File: config.mk
export PLATFORM = ihp-sg13g2
export DESIGN_NAME = instr_sequencer_flat
export DESIGN_NICKNAME = d
export VERILOG_FILES = /design/src/rtl/instr_sequencer_pkg.sv /design/src/rtl/instr_sequencer_if.sv /design/src/rtl/instr_sequencer_prog_mem.sv /design/src/rtl/instr_sequencer.sv /design/src/flat_wrapper.sv
export SDC_FILE = /design/constraint.sdc
export NUM_CORES = 1
export LEC_CHECK = 0
export ABC_AREA = 1
export BUFFER_PORTS_ARGS = -buffer_cell sg13g2_buf_1
export CORE_AREA = 20 20 181 184
export DETAILED_ROUTE_END_ITERATION = 12
export DIE_AREA = 0 0 201 204
export GPL_TIMING_DRIVEN = 0
export HOLD_SLACK_MARGIN = 0.05
export PLACE_DENSITY = 0.79
export SYNTH_ARGS = -nofsm -noshare
export SYNTH_HDL_FRONTEND = slang
export SYNTH_SLANG_ARGS = --single-unit
File: constraint.sdc
create_clock -name clk -period 1.63 [get_ports clk]
set_input_delay 0.2445 -clock clk [delete_from_list [all_inputs] [get_ports clk]]
set_output_delay 0.2445 -clock clk [all_outputs]
set_load 0.1 [all_outputs]
File: src/rtl/instr_sequencer_pkg.sv
// Shared CPU definitions: instruction opcodes, sequencer state encoding and the
// default no-op word issued whenever the sequencer has nothing to send.
package instr_sequencer_pkg;

    typedef enum logic [1:0] {
        OP_ALU = 2'd0,
        OP_LD  = 2'd1,
        OP_ST  = 2'd2,
        OP_BR  = 2'd3
    } opcode_e;

    typedef struct packed {
        opcode_e    opcode;
        logic [1:0] reg0_addr;
        logic [1:0] reg1_addr;
        logic [1:0] imm;
    } instr_t;

    typedef enum logic [1:0] {
        ST_IDLE = 2'd0,
        ST_RUN  = 2'd1,
        ST_DONE = 2'd2
    } seq_state_e;

    localparam logic [7:0] NOP_INSTR_DEFAULT = 8'h00;
    localparam int         PROG_LEN_W        = 5;

endpackage

File: src/rtl/instr_sequencer_if.sv
// Host/core side signals of the instruction sequencer; master = host and core,
// slave = sequencer.
interface instr_sequencer_if;

    logic       load_valid;
    logic [7:0] load_data;
    logic       load_ready;
    logic       clear;
    logic       start;
    logic       halt;
    logic       redirect;
    logic [7:0] redirect_addr;
    logic [7:0] instr_out;
    logic       instr_valid;
    logic       busy;
    logic       done;
    logic [instr_sequencer_pkg::PROG_LEN_W-1:0] prog_len;

    modport master (
        output load_valid, load_data, clear, start, halt, redirect, redirect_addr,
        input  load_ready, instr_out, instr_valid, busy, done, prog_len
    );

    modport slave (
        input  load_valid, load_data, clear, start, halt, redirect, redirect_addr,
        output load_ready, instr_out, instr_valid, busy, done, prog_len
    );

endinterface

File: src/rtl/instr_sequencer_prog_mem.sv
// Program buffer: DEPTH x 8 register file, synchronous write, combinational read.
// Storage is deliberately not reset; prog_len gates what is reachable.
module instr_sequencer_prog_mem #(
    parameter int DEPTH = 16,
    parameter int AW    = $clog2(DEPTH)
) (
    input  logic          clk,
    input  logic          we,
    input  logic [AW-1:0] waddr,
    input  logic [7:0]    wdata,
    input  logic [AW-1:0] raddr,
    output logic [7:0]    rdata
);

    logic [7:0] mem [DEPTH];

    always_ff @(posedge clk) begin
        if (we) begin
            mem[waddr] <= wdata;
        end
    end

    assign rdata = mem[raddr];

endmodule

File: src/rtl/instr_sequencer.sv
// Buffers a host-loaded program and streams it to the core, one word per cycle,
// first word one cycle after start; loads are refused while running or full.
module instr_sequencer
    import instr_sequencer_pkg::*;
#(
    parameter int         DEPTH     = 16,
    parameter logic [7:0] NOP_INSTR = NOP_INSTR_DEFAULT
) (
    input  logic               clk,
    input  logic               rst_n,
    instr_sequencer_if.slave   bus
);

    localparam int AW = $clog2(DEPTH);
    localparam int LW = PROG_LEN_W;

    seq_state_e    state_q, state_d;
    logic [LW-1:0] prog_len_q, prog_len_d;
    logic [AW-1:0] fetch_ptr_q, fetch_ptr_d;
    logic          last_q, last_d;
    logic [7:0]    instr_q, instr_d;
    logic          valid_q, valid_d;

    logic          load_rdy;
    logic          wr_en;
    logic [AW-1:0] rd_addr;
    logic [7:0]    rd_data;
    logic [AW-1:0] redir_tgt;
    logic          unused_redirect_hi;

    assign load_rdy           = (state_q != ST_RUN) && (prog_len_q < LW'(DEPTH));
    assign redir_tgt          = bus.redirect_addr[AW-1:0];
    assign unused_redirect_hi = ^bus.redirect_addr[7:AW];

    instr_sequencer_prog_mem #(.DEPTH(DEPTH), .AW(AW)) u_prog_mem (
        .clk   (clk),
        .we    (wr_en & rst_n),
        .waddr (prog_len_q[AW-1:0]),
        .wdata (bus.load_data),
        .raddr (rd_addr),
        .rdata (rd_data)
    );

    always_ff @(posedge clk) begin
        if (!rst_n) begin
            state_q     <= ST_IDLE;
            prog_len_q  <= '0;
            fetch_ptr_q <= '0;
            last_q      <= 1'b0;
            instr_q     <= NOP_INSTR;
            valid_q     <= 1'b0;
        end else begin
            state_q     <= state_d;
            prog_len_q  <= prog_len_d;
            fetch_ptr_q <= fetch_ptr_d;
            last_q      <= last_d;
            instr_q     <= instr_d;
            valid_q     <= valid_d;
        end
    end

    // last_q marks that entry prog_len-1 was the word just issued; needed because
    // fetch_ptr wraps to 0 when the buffer is completely full.
    always_comb begin
        state_d     = state_q;
        prog_len_d  = prog_len_q;
        fetch_ptr_d = fetch_ptr_q;
        last_d      = last_q;
        instr_d     = NOP_INSTR;
        valid_d     = 1'b0;
        wr_en       = 1'b0;
        rd_addr     = (state_q == ST_RUN) ? fetch_ptr_q : '0;

        case (state_q)
            ST_IDLE, ST_DONE: begin
                if (bus.clear) begin
                    prog_len_d = '0;
                    state_d    = ST_IDLE;
                end else begin
                    if (bus.load_valid && load_rdy) begin
                        wr_en      = 1'b1;
                        prog_len_d = prog_len_q + LW'(1);
                    end
                    if (bus.start && (prog_len_q != '0)) begin
                        state_d     = ST_RUN;
                        instr_d     = rd_data;
                        valid_d     = 1'b1;
                        fetch_ptr_d = AW'(1);
                        last_d      = (prog_len_d == LW'(1));
                    end
                end
            end
            ST_RUN: begin
                if (bus.halt) begin
                    state_d = ST_IDLE;
                end else if (bus.redirect) begin
                    fetch_ptr_d = redir_tgt;
                    last_d      = 1'b0;
                    if (LW'(redir_tgt) >= prog_len_q) begin
                        state_d = ST_DONE;
                    end
                end else if (last_q) begin
                    state_d = ST_DONE;
                end else begin
                    instr_d     = rd_data;
                    valid_d     = 1'b1;
                    fetch_ptr_d = fetch_ptr_q + AW'(1);
                    last_d      = (LW'(fetch_ptr_q) == prog_len_q - LW'(1));
                end
            end
            default: state_d = ST_IDLE;
        endcase
    end

    assign bus.load_ready  = load_rdy;
    assign bus.instr_out   = instr_q;
    assign bus.instr_valid = valid_q;
    assign bus.busy        = (state_q == ST_RUN);
    assign bus.done        = (state_q == ST_DONE);
    assign bus.prog_len    = prog_len_q;

endmodule

File: src/flat_wrapper.sv
// flat-port wrapper written by rule: the top's interface ports become plain ports
module instr_sequencer_flat import instr_sequencer_pkg::*;
#(
    parameter int         DEPTH     = 16,
    parameter logic [7:0] NOP_INSTR = NOP_INSTR_DEFAULT
)
  (clk, rst_n, bus_load_valid, bus_load_data, bus_clear, bus_start, bus_halt, bus_redirect, bus_redirect_addr, bus_load_ready, bus_instr_out, bus_instr_valid, bus_busy, bus_done, bus_prog_len);
  instr_sequencer_if bus_i ();
  input  logic clk;
  input  logic rst_n;
  input wire logic [$bits(bus_i.load_valid)-1:0] bus_load_valid;
  input wire logic [$bits(bus_i.load_data)-1:0] bus_load_data;
  input wire logic [$bits(bus_i.clear)-1:0] bus_clear;
  input wire logic [$bits(bus_i.start)-1:0] bus_start;
  input wire logic [$bits(bus_i.halt)-1:0] bus_halt;
  input wire logic [$bits(bus_i.redirect)-1:0] bus_redirect;
  input wire logic [$bits(bus_i.redirect_addr)-1:0] bus_redirect_addr;
  output wire logic [$bits(bus_i.load_ready)-1:0] bus_load_ready;
  output wire logic [$bits(bus_i.instr_out)-1:0] bus_instr_out;
  output wire logic [$bits(bus_i.instr_valid)-1:0] bus_instr_valid;
  output wire logic [$bits(bus_i.busy)-1:0] bus_busy;
  output wire logic [$bits(bus_i.done)-1:0] bus_done;
  output wire logic [$bits(bus_i.prog_len)-1:0] bus_prog_len;
  assign bus_i.load_valid = bus_load_valid;
  assign bus_i.load_data = bus_load_data;
  assign bus_i.clear = bus_clear;
  assign bus_i.start = bus_start;
  assign bus_i.halt = bus_halt;
  assign bus_i.redirect = bus_redirect;
  assign bus_i.redirect_addr = bus_redirect_addr;
  assign bus_load_ready = bus_i.load_ready;
  assign bus_instr_out = bus_i.instr_out;
  assign bus_instr_valid = bus_i.instr_valid;
  assign bus_busy = bus_i.busy;
  assign bus_done = bus_i.done;
  assign bus_prog_len = bus_i.prog_len;
  instr_sequencer #(.DEPTH(DEPTH), .NOP_INSTR(NOP_INSTR)) u_core (.clk(clk), .rst_n(rst_n), .bus(bus_i));
endmodule
* After elaboration in Yosys (flattened, before gate mapping)
Memory sizes are Yosys's and may differ from the RTL's.
Index checks and enable logic that the tools add are counted.
** Cells by class
- Bitwise gates (word level) :: 1
- Order comparisons :: 2
- Reductions and logical operators :: 10
- $add $sub $neg :: 3
- Equal/unequal tests :: 12
- Multiplexer cells :: 41
** Operators with widths (count)
- two-way mux 8 bit :: 5
- two-way mux 4 bit :: 6
- two-way mux 5 bit :: 4
- one-hot mux 8 bit (2 select lines) :: 1
- two-way mux 1 bit :: 15
- two-way mux 2 bit :: 6
- != test 4 x 3 -> 1 bit, second input constant :: 2
- one-hot mux 4 bit (2 select lines) :: 1
- adder 5 x 1 -> 5 bit, second input constant :: 1
- == test 4 x 5 -> 1 bit :: 1
- == test 5 x 1 -> 1 bit, second input constant :: 1
- greater-or-equal comparator 4 x 5 -> 1 bit :: 1
- < comparator 5 bit, second input constant :: 1
- AND reduction 5 bit :: 1
- nonzero test 5 bit :: 1
- subtractor 5 x 1 -> 5 bit, second input constant :: 1
- adder 4 x 1 -> 4 bit, second input constant :: 1
- != test 2 x 1 -> 1 bit, second input constant :: 2
- != test 2 bit, second input constant :: 2
- one-hot mux 1 bit (2 select lines) :: 2
- one-hot mux 2 bit (2 select lines) :: 1
- AND reduction 4 bit :: 1
- logical AND 1 bit :: 3
- != test 3 x 2 -> 1 bit, second input constant :: 1
- other kinds (8) :: 8
** Word-level totals
- Memory bits (writable) :: 128
- Memories :: 1
- Input bits :: 23
- Register bits :: 21
- Output and inout port bits :: 17
- Logic and storage cells :: 76
** Memory list
- u_core.u_prog_mem.mem :: words 16, width 8, read ports 1, clocked after Yosys merged registers in 0, wr ports 1, line instr_sequencer_prog_mem.sv:15 : logic [7:0] mem [DEPTH];

* Logic depth before layout (Yosys ltp)
Gate-level depths: netlist of the first run.
- Word-level depth :: 10
- Gate-level depth with buffers :: 12

* By module
Synthesis of the first run repeated with hierarchy kept, for this count alone.
** Second synthesis, totals
- Cell total of the unflattened synthesis :: 948
- Area, all modules :: 14088.7 um2
** By module, submodules not included
- instr_sequencer_prog_mem :: sequential area each 6270.6 um2, instances 1, cells an instance 778, area each 11779.1 um2
- instr_sequencer :: sequential area each 1028.8 um2, instances 1, cells an instance 170, area each 2309.7 um2

* Worst setup path before layout of the first run
Ideal clock, no wire load.
- Path type :: flip-flop to flip-flop
- From :: reg u_core.state_q[0]
- To :: reg u_core.last_q
- Period minus slack after synthesis :: 2.020 ns
- Arrival time :: 1.897 ns
- Path slack :: -0.390 ns
- Stages on the path, launching flop included :: 11
- Cells stage by stage :: dfrbpq_1 -> buf_8 -> inv_1 -> nor2_1 -> buf_1 -> nor2_1 -> nand2_1 -> nand2b_1 -> nor3_1 -> nor2_1 -> a21oi_1
** RTL lines
- from (decl) :: line instr_sequencer.sv:17 : seq_state_e state_q, state_d;
- from (signal assigned) :: line instr_sequencer.sv:53 : state_q <= state_d;
- == test 2 x 1 -> 1 bit *
- named net bus_busy :: line flat_wrapper.sv:21 : output wire logic [$bits(bus_i.busy)-1:0] bus_busy;
- != test 2 bit (no source line) or nonzero test 2 bit (tied branches)
- AND reduction 4 bit (no source line)
- to (signal assigned) :: line instr_sequencer.sv:56 : last_q <= last_d;
- to (decl) :: line instr_sequencer.sv:20 : logic last_q, last_d;
Mark *: on every way through the listed nets, which the timed path passes. The rest lies on a longest branch. The select of a mux whose other input is x is not followed.
A chain may end at the register's enable or synchronous reset.

* Worst setup path after layout of the first run
- From :: reg u_core.state_q[1]
- To :: mem u_core.u_prog_mem.mem[3][6]
** Between the ends
- Word-level cells in the longest chain between the ends :: 9
** Ends and longest elaborated chain
- != test 2 x 1 -> 1 bit :: line instr_sequencer.sv:31 : assign load_rdy = (state_q != ST_RUN) && (prog_len_q < LW'(DEPTH));
- logical AND 1 bit :: line instr_sequencer.sv:31
- logical AND 1 bit :: line instr_sequencer.sv:80 : if (bus.load_valid && load_rdy) begin
- two-way mux 1 bit :: line instr_sequencer.sv:80
- two-way mux 1 bit :: line instr_sequencer.sv:76 : if (bus.clear) begin
- two-way mux 1 bit * :: line instr_sequencer.sv:74 : case (state_q)
- AND 1 bit * :: line instr_sequencer.sv:37 : .we (wr_en & rst_n),
- two-way mux 1 bit * :: line instr_sequencer_prog_mem.sv:18 : if (we) begin
- two-way mux 1 bit (implied by the code) * :: line instr_sequencer_prog_mem.sv:19 : mem[waddr] <= wdata;
- to (decl) :: line instr_sequencer_prog_mem.sv:15
Mark *: on every way between the ends. The rest lies on a longest branch, timed or not.

==> results by group, run 1 <==
Synthesis
  • Synthesis-stage register bit count: 149
  • Synthesized area per cell: 14.3 um^2
  • Gate Count Post-Synth: 976
  • Yosys warns: 1
  • Synth cell types: 26
  • Synth Cell Area: 14000 um^2
  • Main synth FF type: dfrbpq_1
  • Register area share after synthesis: 52.2%

GRT
  • Global-route wire length before repair: 47100 um
  • GR peak layer: Metal2
  • GRT Metal3 Usage: 15.7%
  • Number of global-route vias before repair: 6991
  • Initial antenna violation count: 0
  • Metal4 Resource Use GR: less than 1%
  • Remaining global-route overflow: 0
  • GRT Util Overall: between 10% and 20%
  • Metal2 Usage GRT: 25.3%
  • Largest net degree at the start of global routing: 17

Clocking
  • Clock latency on the worst-skew pair: around 370 ps
  • H-tree Lvls: 5
  • CTS Buf Count: 49
  • Worst-path clk slew: 30 ps
  • Longest Clk Path Bufs: 3
  • Clock Root Buffer: buf_8
  • # clock sinks: between 100 and 150
  • CTS tree: built

Critical path
  • Crit path from: u_core.state_q[1]$_SDFFE_PN0P_
  • CP endpoint kind: register
  • Critical Path AT: about 1800 ps
  • Reg2reg start: u_core.state_q[1]$_SDFFE_PN0P_
  • Startpoint types: register
  • Crit path buf inv count: 4
  • Most used cell, CP: nand2_2
  • CP max stage cell: dfrbpq_1
  • Cell chain of the critical path: inv_4, nand2_2, nand3_1, nor2_2, nand2_2, nor2_2, buf_8, nand2_2, buf_4, buf_1, o21ai_1
  • Crit path max-delay family: simple AND/OR/NAND/NOR gates
  • CP max FO: 8
  • Worst Setup Path Type: register to register
  • Cells on worst reg2reg path: 11
  • CP required: about 1900 ps
  • Worst R2R Setup Slack: 90 ps
  • Max incr delay on CP: 200 ps
  • Reg-to-Reg End: u_core.u_prog_mem.mem[3][6]$_DFFE_PP_

Floorplan
  • Die X: 201 um
  • I/O pin cnt: 40
  • DIE HEIGHT: 204 um
  • Die area: 41000 um^2
  • Tap cells: 0
  • Core area: 25500 um^2
  • Site Rows: 42
  • Initial core utilization: 54.8%

Placement
  • Cell Area, Placed: about 16000 um^2
  • Count of buffers from port buffering: 35
  • GPL Wtd Cong: approximately 0.46
  • Post-DP HPWL: 22600 um

Worst hold path
  • Worst hold stages: 3
  • Hold WC Path Type: primary input to register
  • End of the worst hold path: u_core.u_prog_mem.mem[15][5]$_DFFE_PP_
  • HP Start: bus_load_data[5]

Route
  • Post-DR wirelength/cell: about 24 um
  • Remaining antenna violation count: 0
  • DR iter-0 viols: 474
  • Avg Vias per Cell: 5.57
  • Drc violations: 0
  • First drt pass iteration count: 5
  • DR vias: 7178
  • WL final: 30800 um

Power
  • Pwr Density: 553 nW/um^2
  • Leakage: 598 nW
  • Max rail drop VDD: 7710 uV
  • Tot Pwr: 9.76 mW

Timing
  • Actual slew at the worst max-slew pin: 426 ps
  • Endpoints failing setup: 0
  • Fin. max-slew vios: 0
  • Rel. slew slack: roughly 83%
  • Fin. Hold Viols: 0
  • Fmax: 647 MHz
  • Fin crit period: between 1500 and 2000 ps
  • Crit share post-route: 94.8%
  • Final Skew: approximately 9.3 ps
  • Pins over their fanout limit: 1

Final layout
  • Diode count: 0
  • Final nets: 1303
  • Area delta synth->final: 26.3%
  • Post-layout instance area: ~18000 um^2
  • Share of cells above drive strength 1: between 10% and 20%

Outcome
  • Status: finished with violations
  • Failing checks: fanout limit

Job
  • Max-Cap Viols: 0
layer usage:
layer	vias to the layer above	wire, um
Metal4	6	1890
Metal3	287	13000
Metal2	3206	15900
Metal5	-	63
Metal1	3679	-
synthesized netlist by cell type (3+ instances only):
master | count | area [um^2]
nand2_1 | 317 | 2300
dfrbpq_1 | 149 | 7300
o21ai_1 | 140 | 1270
nor2_1 | 100 | 726
inv_1 | 66 | 359
nand3_1 | 32 | 290
a21oi_1 | 27 | 245
buf_1 | 26 | 189
nand2b_1 | 26 | 236
nand2_2 | 19 | 207
buf_4 | 15 | 218
nor3_1 | 12 | 109
nor2b_1 | 10 | 90.7
buf_2 | 9 | 81.6
a22oi_1 | 6 | 65.1
xnor2_1 | 5 | 72.6
nor2_2 | 4 | 43.5
nor2b_2 | 3 | 38.1
power by group:
group	switching (mW)	internal, mW
Combinational	0.289	0.136
Sequential	0.0386	5.08
Clock	1.29	2.93
stage by stage:
step | TNS (ps) | std cells | utilization (%) | worst slack (ps) | hold WS [ps]
2_1_floorplan | 0 | 1124 | - | 158 | 266
3_3_place_gp | 0 | 1159 | 60.0 | 69.8 | 275
3_5_place_dp | -12400 | 1209 | 61.4 | -197 | 279
4_1_cts | 0 | 1283 | 68.5 | 1.18 | 50.6
5_1_grt | -43.7 | 1289 | 69.2 | -9.49 | 50.8
6_report | 0 | 1289 | 69.2 | 85.2 | 66.7
flip-flops by register name (all words and copies together) (netlist names):
name                    flops
u_core.fetch_ptr_q          4
u_core.last_q               1
u_core.bus.instr_out        8
u_core.bus.instr_valid      1
u_core.state_q              2
u_core.bus.prog_len         5
u_core.u_prog_mem.mem     128
final cells by class:
cell class                      instances  area [um^2]
Fill cell                            1227         7870
Sequential cell                       149         7300
Multi-Input combinational cell        707         5840
Clock buffer                           49         1500
Tie cell                              149         1080
Timing Repair Buffer                  106          962
Buffer                                 51          539
Inverter                               67          372
Clock inverter                         11         59.9
placed cells by master, fill, tap and decap left out, drive strengths merged, types with 27 or more instances in the layout:
| master | synthesis | final |
|---|---|---|
| a21oi | 27 | 27 |
| nand3 | 32 | 32 |
| nand2b | 27 | 27 |
| dfrbpq | 149 | 149 |
| tiehi | 1 | 149 |
| o21ai | 140 | 140 |
| nand2 | 336 | 336 |
| inv | 67 | 78 |
| buf | 52 | 202 |
| nor2 | 104 | 104 |
how the worst max path moves through the flow:
stage	to	cells after the start
CTS	u_core.bus.instr_out[7]$_SDFF_PN0_	13
finish	u_core.u_prog_mem.mem[3][6]$_DFFE_PP_	11
floorplan	u_core.last_q$_SDFFE_PN0P_	10
global placement	u_core.bus.instr_out[7]$_SDFF_PN0_	10
detailed placement	u_core.bus.instr_out[4]$_SDFF_PN0_	13
global route	u_core.u_prog_mem.mem[3][6]$_DFFE_PP_	11
kinds of logic (layout without fill, tap and decap cells):
| family | Yosys count | count (layout) | synth area share, % |
|---|---|---|---|
| other | 1 | 149 | 0.0519 |
| DFF | 149 | 149 | 52.2 |
| buffers and inverters | 119 | 284 | 6.47 |
| AOI/OAI and AO/OA | 174 | 174 | 11.4 |
| xor gates and xnor gates | 7 | 7 | 0.726 |
| and+or+nand+nor | 526 | 526 | 29.2 |
worst reg2reg max path: stages (launching register included):
cell,delay [ps]
dfrbpq_1,200
inv_4,50
nand2_2,80
nand3_1,140
nor2_2,110
nand2_2,110
nor2_2,130
buf_8,110
nand2_2,100
buf_4,110
buf_1,150
o21ai_1,120
repair_timing:
item                                   in CTS  in global routing
resized for setup                          14                 40
setup endpoints to repair                  95                 61
pin swaps                                   5                 11
endpoints found under the hold margin       4                  0
hold buffers                                4                  0
setup buffers                              10                  8
Power figures use the tool's default switching activity.
==> run 2, diff against run 1 <==
==> constraint.sdc (replaced) <==
create_clock -name clk -period 1.9 [get_ports clk]
set_input_delay 0.285 -clock clk [delete_from_list [all_inputs] [get_ports clk]]
set_output_delay 0.285 -clock clk [all_outputs]
set_load 0.1 [all_outputs]
==> results by group, run 2 (synthesis results as in run 1) <==
Final layout
  • Diode count: 0 (unchanged)
  • Reg with most FFs: u_core.u_prog_mem.mem
  • Post-layout instance area: 17300 um^2 (-2.1%)
  • Fill cell count: 1289 (+5.1%)
  • Final nets: 1287 (-1.2%)
  • Share of cells above drive strength 1: 8.72% (-3.5 points)
  • Commonest cells after routing, fill and taps aside: nand2_1, dfrbpq_1, tiehi
  • Max reg flops: 128 (unchanged)
  • Non-Filler Instances: 1273 (-1.2%)
  • Post-layout util: 67.7% (-1.5 points)
  • Area delta synth->final: 23.6%
  • Most common cell after layout, fill and taps aside: nand2_1

Clocking
  • CTS tree: built
  • Longest Clk Path Bufs: 3 (unchanged)
  • H-tree Lvls: 5 (unchanged)
  • CTS Hold Bufs: 0 (-4)
  • CTS Buf Count: 49 (unchanged)
  • Clock Root Buffer: buf_8
  • # clock sinks: 149 (unchanged)
  • Worst-path clk slew: 30 ps (about the same)
  • Clock latency on the worst-skew pair: 370 ps (about the same)

Power
  • Switch Pwr: 1.39 mW (-14%)
  • Leakage: 609 nW (+1.9%)
  • Pint: 6.98 mW (-14%)
  • Reg power frac: 52.5% (about the same)
  • Clock network power share: 43.3% (about the same)
  • Pwr Density: 484 nW/um^2 (-12%)
  • Max rail drop VDD: 7270 uV (-5.7%)
  • Switch share: 16.6% (about the same)
  • Logic gate share of total power: 4.2% (about the same)

Placement
  • GPL Wtd Cong: 0.476 (+2.9%)
  • Setup WS pre-CTS: 67.6 ps (+265 ps)
  • Cell Area, Placed: 15700 um^2 (about the same)
  • Count of buffers from port buffering: 35 (unchanged)
  • Post-DP HPWL: 22500 um (-0.46%)
  • Placed Cells: 1209 (unchanged)

GRT
  • Initial antenna violation count: 0 (unchanged)
  • Remaining global-route overflow: 0 (unchanged)
  • Number of global-route vias before repair: 6862 (-1.8%)
  • Largest net degree at the start of global routing: 17 (unchanged)
  • Global-route wire length before repair: 45300 um (-3.8%)
  • GRT Util Overall: 9.78% (-0.27 points)

Timing
  • Fmax: 564 MHz (-13%)
  • Fin crit period: 1770 ps (+228 ps)
  • Pins over their fanout limit: 1 (unchanged)
  • Setup TNS: 0 ps (unchanged)
  • Crit share post-route: 93.3% (-1.5 points)
  • RSZ-0062 raised after global routing: no
  • Fin. Hold Viols: 0 (unchanged)
  • Endpoints failing setup: 0 (unchanged)
  • Rel. slew slack: 82.5% (-0.53 points)
  • Fin. max-slew vios: 0 (unchanged)
  • Final WS setup: 127 ps (+41.9 ps)
  • Final Skew: 8.92 ps (-0.375 ps)
  • Actual slew at the worst max-slew pin: 440 ps (+13.2 ps)

Floorplan
  • Die area: 41000 um^2 (unchanged)
  • I/O pin cnt: 40 (unchanged)
  • Die X: 201 um (unchanged)
  • Tap cells: 0 (unchanged)
  • Initial core utilization: 54.8% (unchanged)
  • Site Rows: 42 (unchanged)
  • Core area: 25500 um^2 (unchanged)
  • DIE HEIGHT: 204 um (unchanged)

Critical path
  • Startpoint types: register
  • CP endpoint kind: register
  • Crit path max-delay family: buffers and inverters
  • Crit path buf inv count: 7 (+3)
  • Max incr delay on CP: 170 ps (-30 ps)
  • CP max FO: 8 (unchanged)
  • Worst Setup Path Type: register to register
  • CP max stage cell: dfrbpq_1
  • Cell chain of the critical path: buf_2, buf_2, inv_1, buf_1, buf_1, buf_2, buf_1, nand2b_1, nand2_1, nand2_1, nor2b_1, nand2_1, a21oi_1
  • Critical Path AT: 1990 ps (+210 ps)
  • CP required: 2120 ps (+250 ps)

Job
  • Max-Cap Viols: 0 (unchanged)

Worst hold path
  • Hold WC Path Type: primary input to register

Route
  • Remaining antenna violation count: 0 (unchanged)
  • Post-DR wirelength/cell: 23.5 um (-1.7%)
  • Metal3 wire length: 13200 um (+1.2%)
  • Drc violations: 0 (unchanged)
  • First drt pass iteration count: 4 (-1)
  • Avg Vias per Cell: 5.54 (-0.44%)
  • DR vias: 7058 (-1.7%)
  • WL final: 29900 um (-3.0%)
  • DR iter-0 viols: 430 (-9.3%)
  • Routed Metal4 length: 1560 um (-17%)
  • DRT Metal2 WL: 15100 um (-4.5%)

Outcome
  • Status: finished with violations
  • Failing checks: fanout limit
-- run 2: stage by stage --
stage               power (mW)  hold WS, ps
floorplan                 4.65          266
global placement          4.74          275
detailed placement        4.76          279
CTS                       8.37         66.0
global route              8.57         51.8
finish                    8.37         84.8
-- run 2: worst min-delay path: stages --
cell	delay [ps]
buf_1	60
nand2_1	40
o21ai_1	40
-- run 2: power by group through the flow --
stage                     Clock (mW)  Sequential, mW  Combinational [mW]
after floorplan                    0            4.42               0.230
final                           3.62            4.39               0.353
after detailed placement           0            4.42               0.337
after global placement             0            4.42               0.319
after global routing            3.78            4.39               0.391
after CTS                       3.64            4.39               0.342
-- run 2: final timing paths --
kind | start | end | slack (ps) | depth (start not counted)
hold reg to reg | u_core.u_prog_mem.mem[11][1]$_DFFE_PP_ | u_core.u_prog_mem.mem[11][1]$_DFFE_PP_ | 290 | 2
setup reg to reg | u_core.fetch_ptr_q[2]$_SDFFE_PN0P_ | u_core.bus.instr_out[1]$_SDFF_PN0_ | 130 | 13
hold / removal | bus_load_data[1] | u_core.u_prog_mem.mem[15][1]$_DFFE_PP_ | 80 | 3
setup / recovery | u_core.fetch_ptr_q[2]$_SDFFE_PN0P_ | u_core.bus.instr_out[1]$_SDFF_PN0_ | 130 | 13
-- run 2: layout make-up --
class	count	area, um^2	area share [%]
clock buffer	49	1500	8.70
inverter	67	370	2.14
timing repair buffer	89	655	3.79
sequential	149	7300	42.2
tie	149	1080	6.26
buffer	52	535	3.10
clock inverter	11	59.9	0.346
multi-input combinational	707	5780	33.4
-- run 2: routing by layer --
layer	up-vias	track usage, %	part of all wire, %
Metal5	-	0	0.13
Metal4	4	0.138	5.2
Metal3	215	15.7	44
Metal2	3185	24.1	51
Metal1	3654	-	-
-- run 2: timing repair --
| action | CTS | global route |
|---|---|---|
| setup endpoints to repair | 1 | 82 |
| pin swaps | 0 | 2 |
| gates resized for setup | 1 | 4 |
| setup buffers | 0 | 4 |
==> run 3, diff against run 2 <==
==> constraint.sdc (replaced) <==
create_clock -name clk -period 2 [get_ports clk]
set_input_delay 0.3 -clock clk [delete_from_list [all_inputs] [get_ports clk]]
set_output_delay 0.3 -clock clk [all_outputs]
set_load 0.1 [all_outputs]
==> results by group, run 3 (synthesis results as in run 1) <==
Clocking
  • Longest Clk Path Bufs: 3 (unchanged)
  • CTS tree: built
  • CTS Buf Count: 49 (unchanged)
  • Clock latency on the worst-skew pair: 370 ps (about the same)
  • # clock sinks: 149 (unchanged)
  • Worst-path clk slew: 30 ps (about the same)
  • Clock Root Buffer: buf_8
  • H-tree Lvls: 5 (unchanged)

Critical path
  • CP max stage cell: nor2_1
  • Crit path max-delay family: simple AND/OR/NAND/NOR gates
  • Crit path buf inv count: 5 (-2)
  • CP endpoint kind: register
  • Startpoint types: register
  • Worst Setup Path Type: register to register
  • Cell chain of the critical path: buf_2, buf_1, inv_1, nor2_1, buf_1, buf_1, nand2_1, nand2_1, nand2_1, nor2b_1, nand2_1, a21oi_1
  • Most used cell, CP: nand2_1
  • CP required: 2230 ps (+110 ps)
  • Max incr delay on CP: 260 ps (+90 ps)
  • CP max FO: 8 (unchanged)
  • Critical Path AT: 2060 ps (+70 ps)

GRT
  • Largest net degree at the start of global routing: 17 (unchanged)
  • Global-route wire length before repair: 45300 um (unchanged)
  • Initial antenna violation count: 0 (unchanged)
  • GRT Util Overall: 9.78% (unchanged)
  • Number of global-route vias before repair: 6862 (unchanged)
  • Remaining global-route overflow: 0 (unchanged)

Timing
  • Crit share post-route: 91.4% (-1.9 points)
  • Endpoints failing setup: 0 (unchanged)
  • Pins over their fanout limit: 1 (unchanged)
  • Fmax: 547 MHz (-3.0%)
  • Setup TNS: 0 ps (unchanged)
  • Fin. max-slew vios: 0 (unchanged)
  • Final WS setup: 172 ps (+44.6 ps)
  • RSZ-0062 raised after global routing: no
  • Final Skew: 8.72 ps (-0.193 ps)
  • Fin crit period: 1830 ps (+55.4 ps)
  • Actual slew at the worst max-slew pin: 440 ps (-0.116 ps)
  • Rel. slew slack: 82.5% (about the same)
  • Fin. Hold Viols: 0 (unchanged)

Route
  • Post-DR wirelength/cell: 23.5 um (about the same)
  • Drc violations: 0 (unchanged)
  • DR iter-0 viols: 445 (+3.5%)
  • WL final: 29900 um (about the same)
  • DR vias: 7047 (-0.16%)
  • Avg Vias per Cell: 5.54 (-0.16%)
  • First drt pass iteration count: 4 (unchanged)
  • Remaining antenna violation count: 0 (unchanged)

Power
  • Pwr Density: 460 nW/um^2 (-5.0%)
  • Leakage: 609 nW (about the same)
  • Max rail drop VDD: 6910 uV (-5.0%)

Floorplan
  • I/O pin cnt: 40 (unchanged)
  • Site Rows: 42 (unchanged)
  • Core area: 25500 um^2 (unchanged)
  • DIE HEIGHT: 204 um (unchanged)
  • Die X: 201 um (unchanged)
  • Die area: 41000 um^2 (unchanged)
  • Tap cells: 0 (unchanged)
  • Initial core utilization: 54.8% (unchanged)

Worst hold path
  • Hold WC Path Type: primary input to register

Outcome
  • Failing checks: fanout limit
  • Status: finished with violations

Final layout
  • Most common cell after layout, fill and taps aside: nand2_1
  • Reg with most FFs: u_core.u_prog_mem.mem
  • Diode count: 0 (unchanged)
  • Commonest cells after routing, fill and taps aside: nand2_1, dfrbpq_1, tiehi
  • Share of cells above drive strength 1: 8.48% (-0.24 points)
  • Max reg flops: 128 (unchanged)
  • Final nets: 1287 (unchanged)
  • Area delta synth->final: 23.5% (about the same)

Placement
  • Post-DP HPWL: 22500 um (unchanged)
  • Setup WS pre-CTS: 168 ps (+100 ps)
  • GPL Wtd Cong: 0.476 (unchanged)
  • Count of buffers from port buffering: 35 (unchanged)

Job
  • Max-Cap Viols: 0 (unchanged)
[run 3: layout make-up]
cell class | instances | area, um^2
sequential | 149 | 7300
clock buffer | 49 | 1500
clock inverter | 11 | 59.9
multi-input combinational | 707 | 5780
tie | 149 | 1080
buffer | 52 | 535
inverter | 67 | 370
fill | 1292 | 8250
timing repair buffer | 89 | 651
[run 3: path summary, 6_finish.rpt]
path	startpoint	end	slack, ps	cells past startpoint
min reg2reg	u_core.u_prog_mem.mem[11][1]$_DFFE_PP_	u_core.u_prog_mem.mem[11][1]$_DFFE_PP_	290	2
min	bus_load_data[1]	u_core.u_prog_mem.mem[15][1]$_DFFE_PP_	100	3
max	u_core.fetch_ptr_q[2]$_SDFFE_PN0P_	u_core.bus.instr_out[1]$_SDFF_PN0_	170	12
max reg2reg	u_core.fetch_ptr_q[2]$_SDFFE_PN0P_	u_core.bus.instr_out[1]$_SDFF_PN0_	170	12
[run 3: repair_timing]
action | in CTS | in global routing
hold buffers | 0 | 0
endpoints found under the setup margin | 0 | 11
gates resized for setup | 0 | 2
setup buffers | 0 | 4
[run 3: power breakdown]
group,total (mW),internal (mW),switching [mW]
combinational,0.335,0.103,0.232
clock,3.44,2.39,1.06
sequential,4.17,4.14,0.0313
[run 3: layer usage]
layer   up-vias  track usage, %  wire (um)
Metal1     3655               -          -
Metal2     3165            24.1      15100
Metal3      223            15.7      13200
Metal4        4           0.138       1640
Metal5        -               0         39
[run 3: worst register-to-register path, delay by kind of cell, from the launching register on]
kind	cells	stage delay, ps
AOI/OAI and AO/OA	1	110
buffers and inverters	5	690
DFF	1	170
and+or+nand+nor	6	720
[run 3: per-stage QoR]
| stage | hold WS, ps | cell area, um^2 | cells | power [mW] | utilization (%) |
|---|---|---|---|---|---|
| 2_1_floorplan | 266 | 15100 | 1124 | 4.42 | - |
| 3_3_place_gp | 275 | 15300 | 1159 | 4.50 | 60.0 |
| 3_5_place_dp | 279 | 15700 | 1209 | 4.52 | 61.4 |
| 4_1_cts | 81.0 | 17200 | 1269 | 7.95 | 67.6 |
| 5_1_grt | 66.8 | 17300 | 1273 | 8.14 | 67.7 |
| 6_report | 99.7 | 17300 | 1273 | 7.95 | 67.7 |
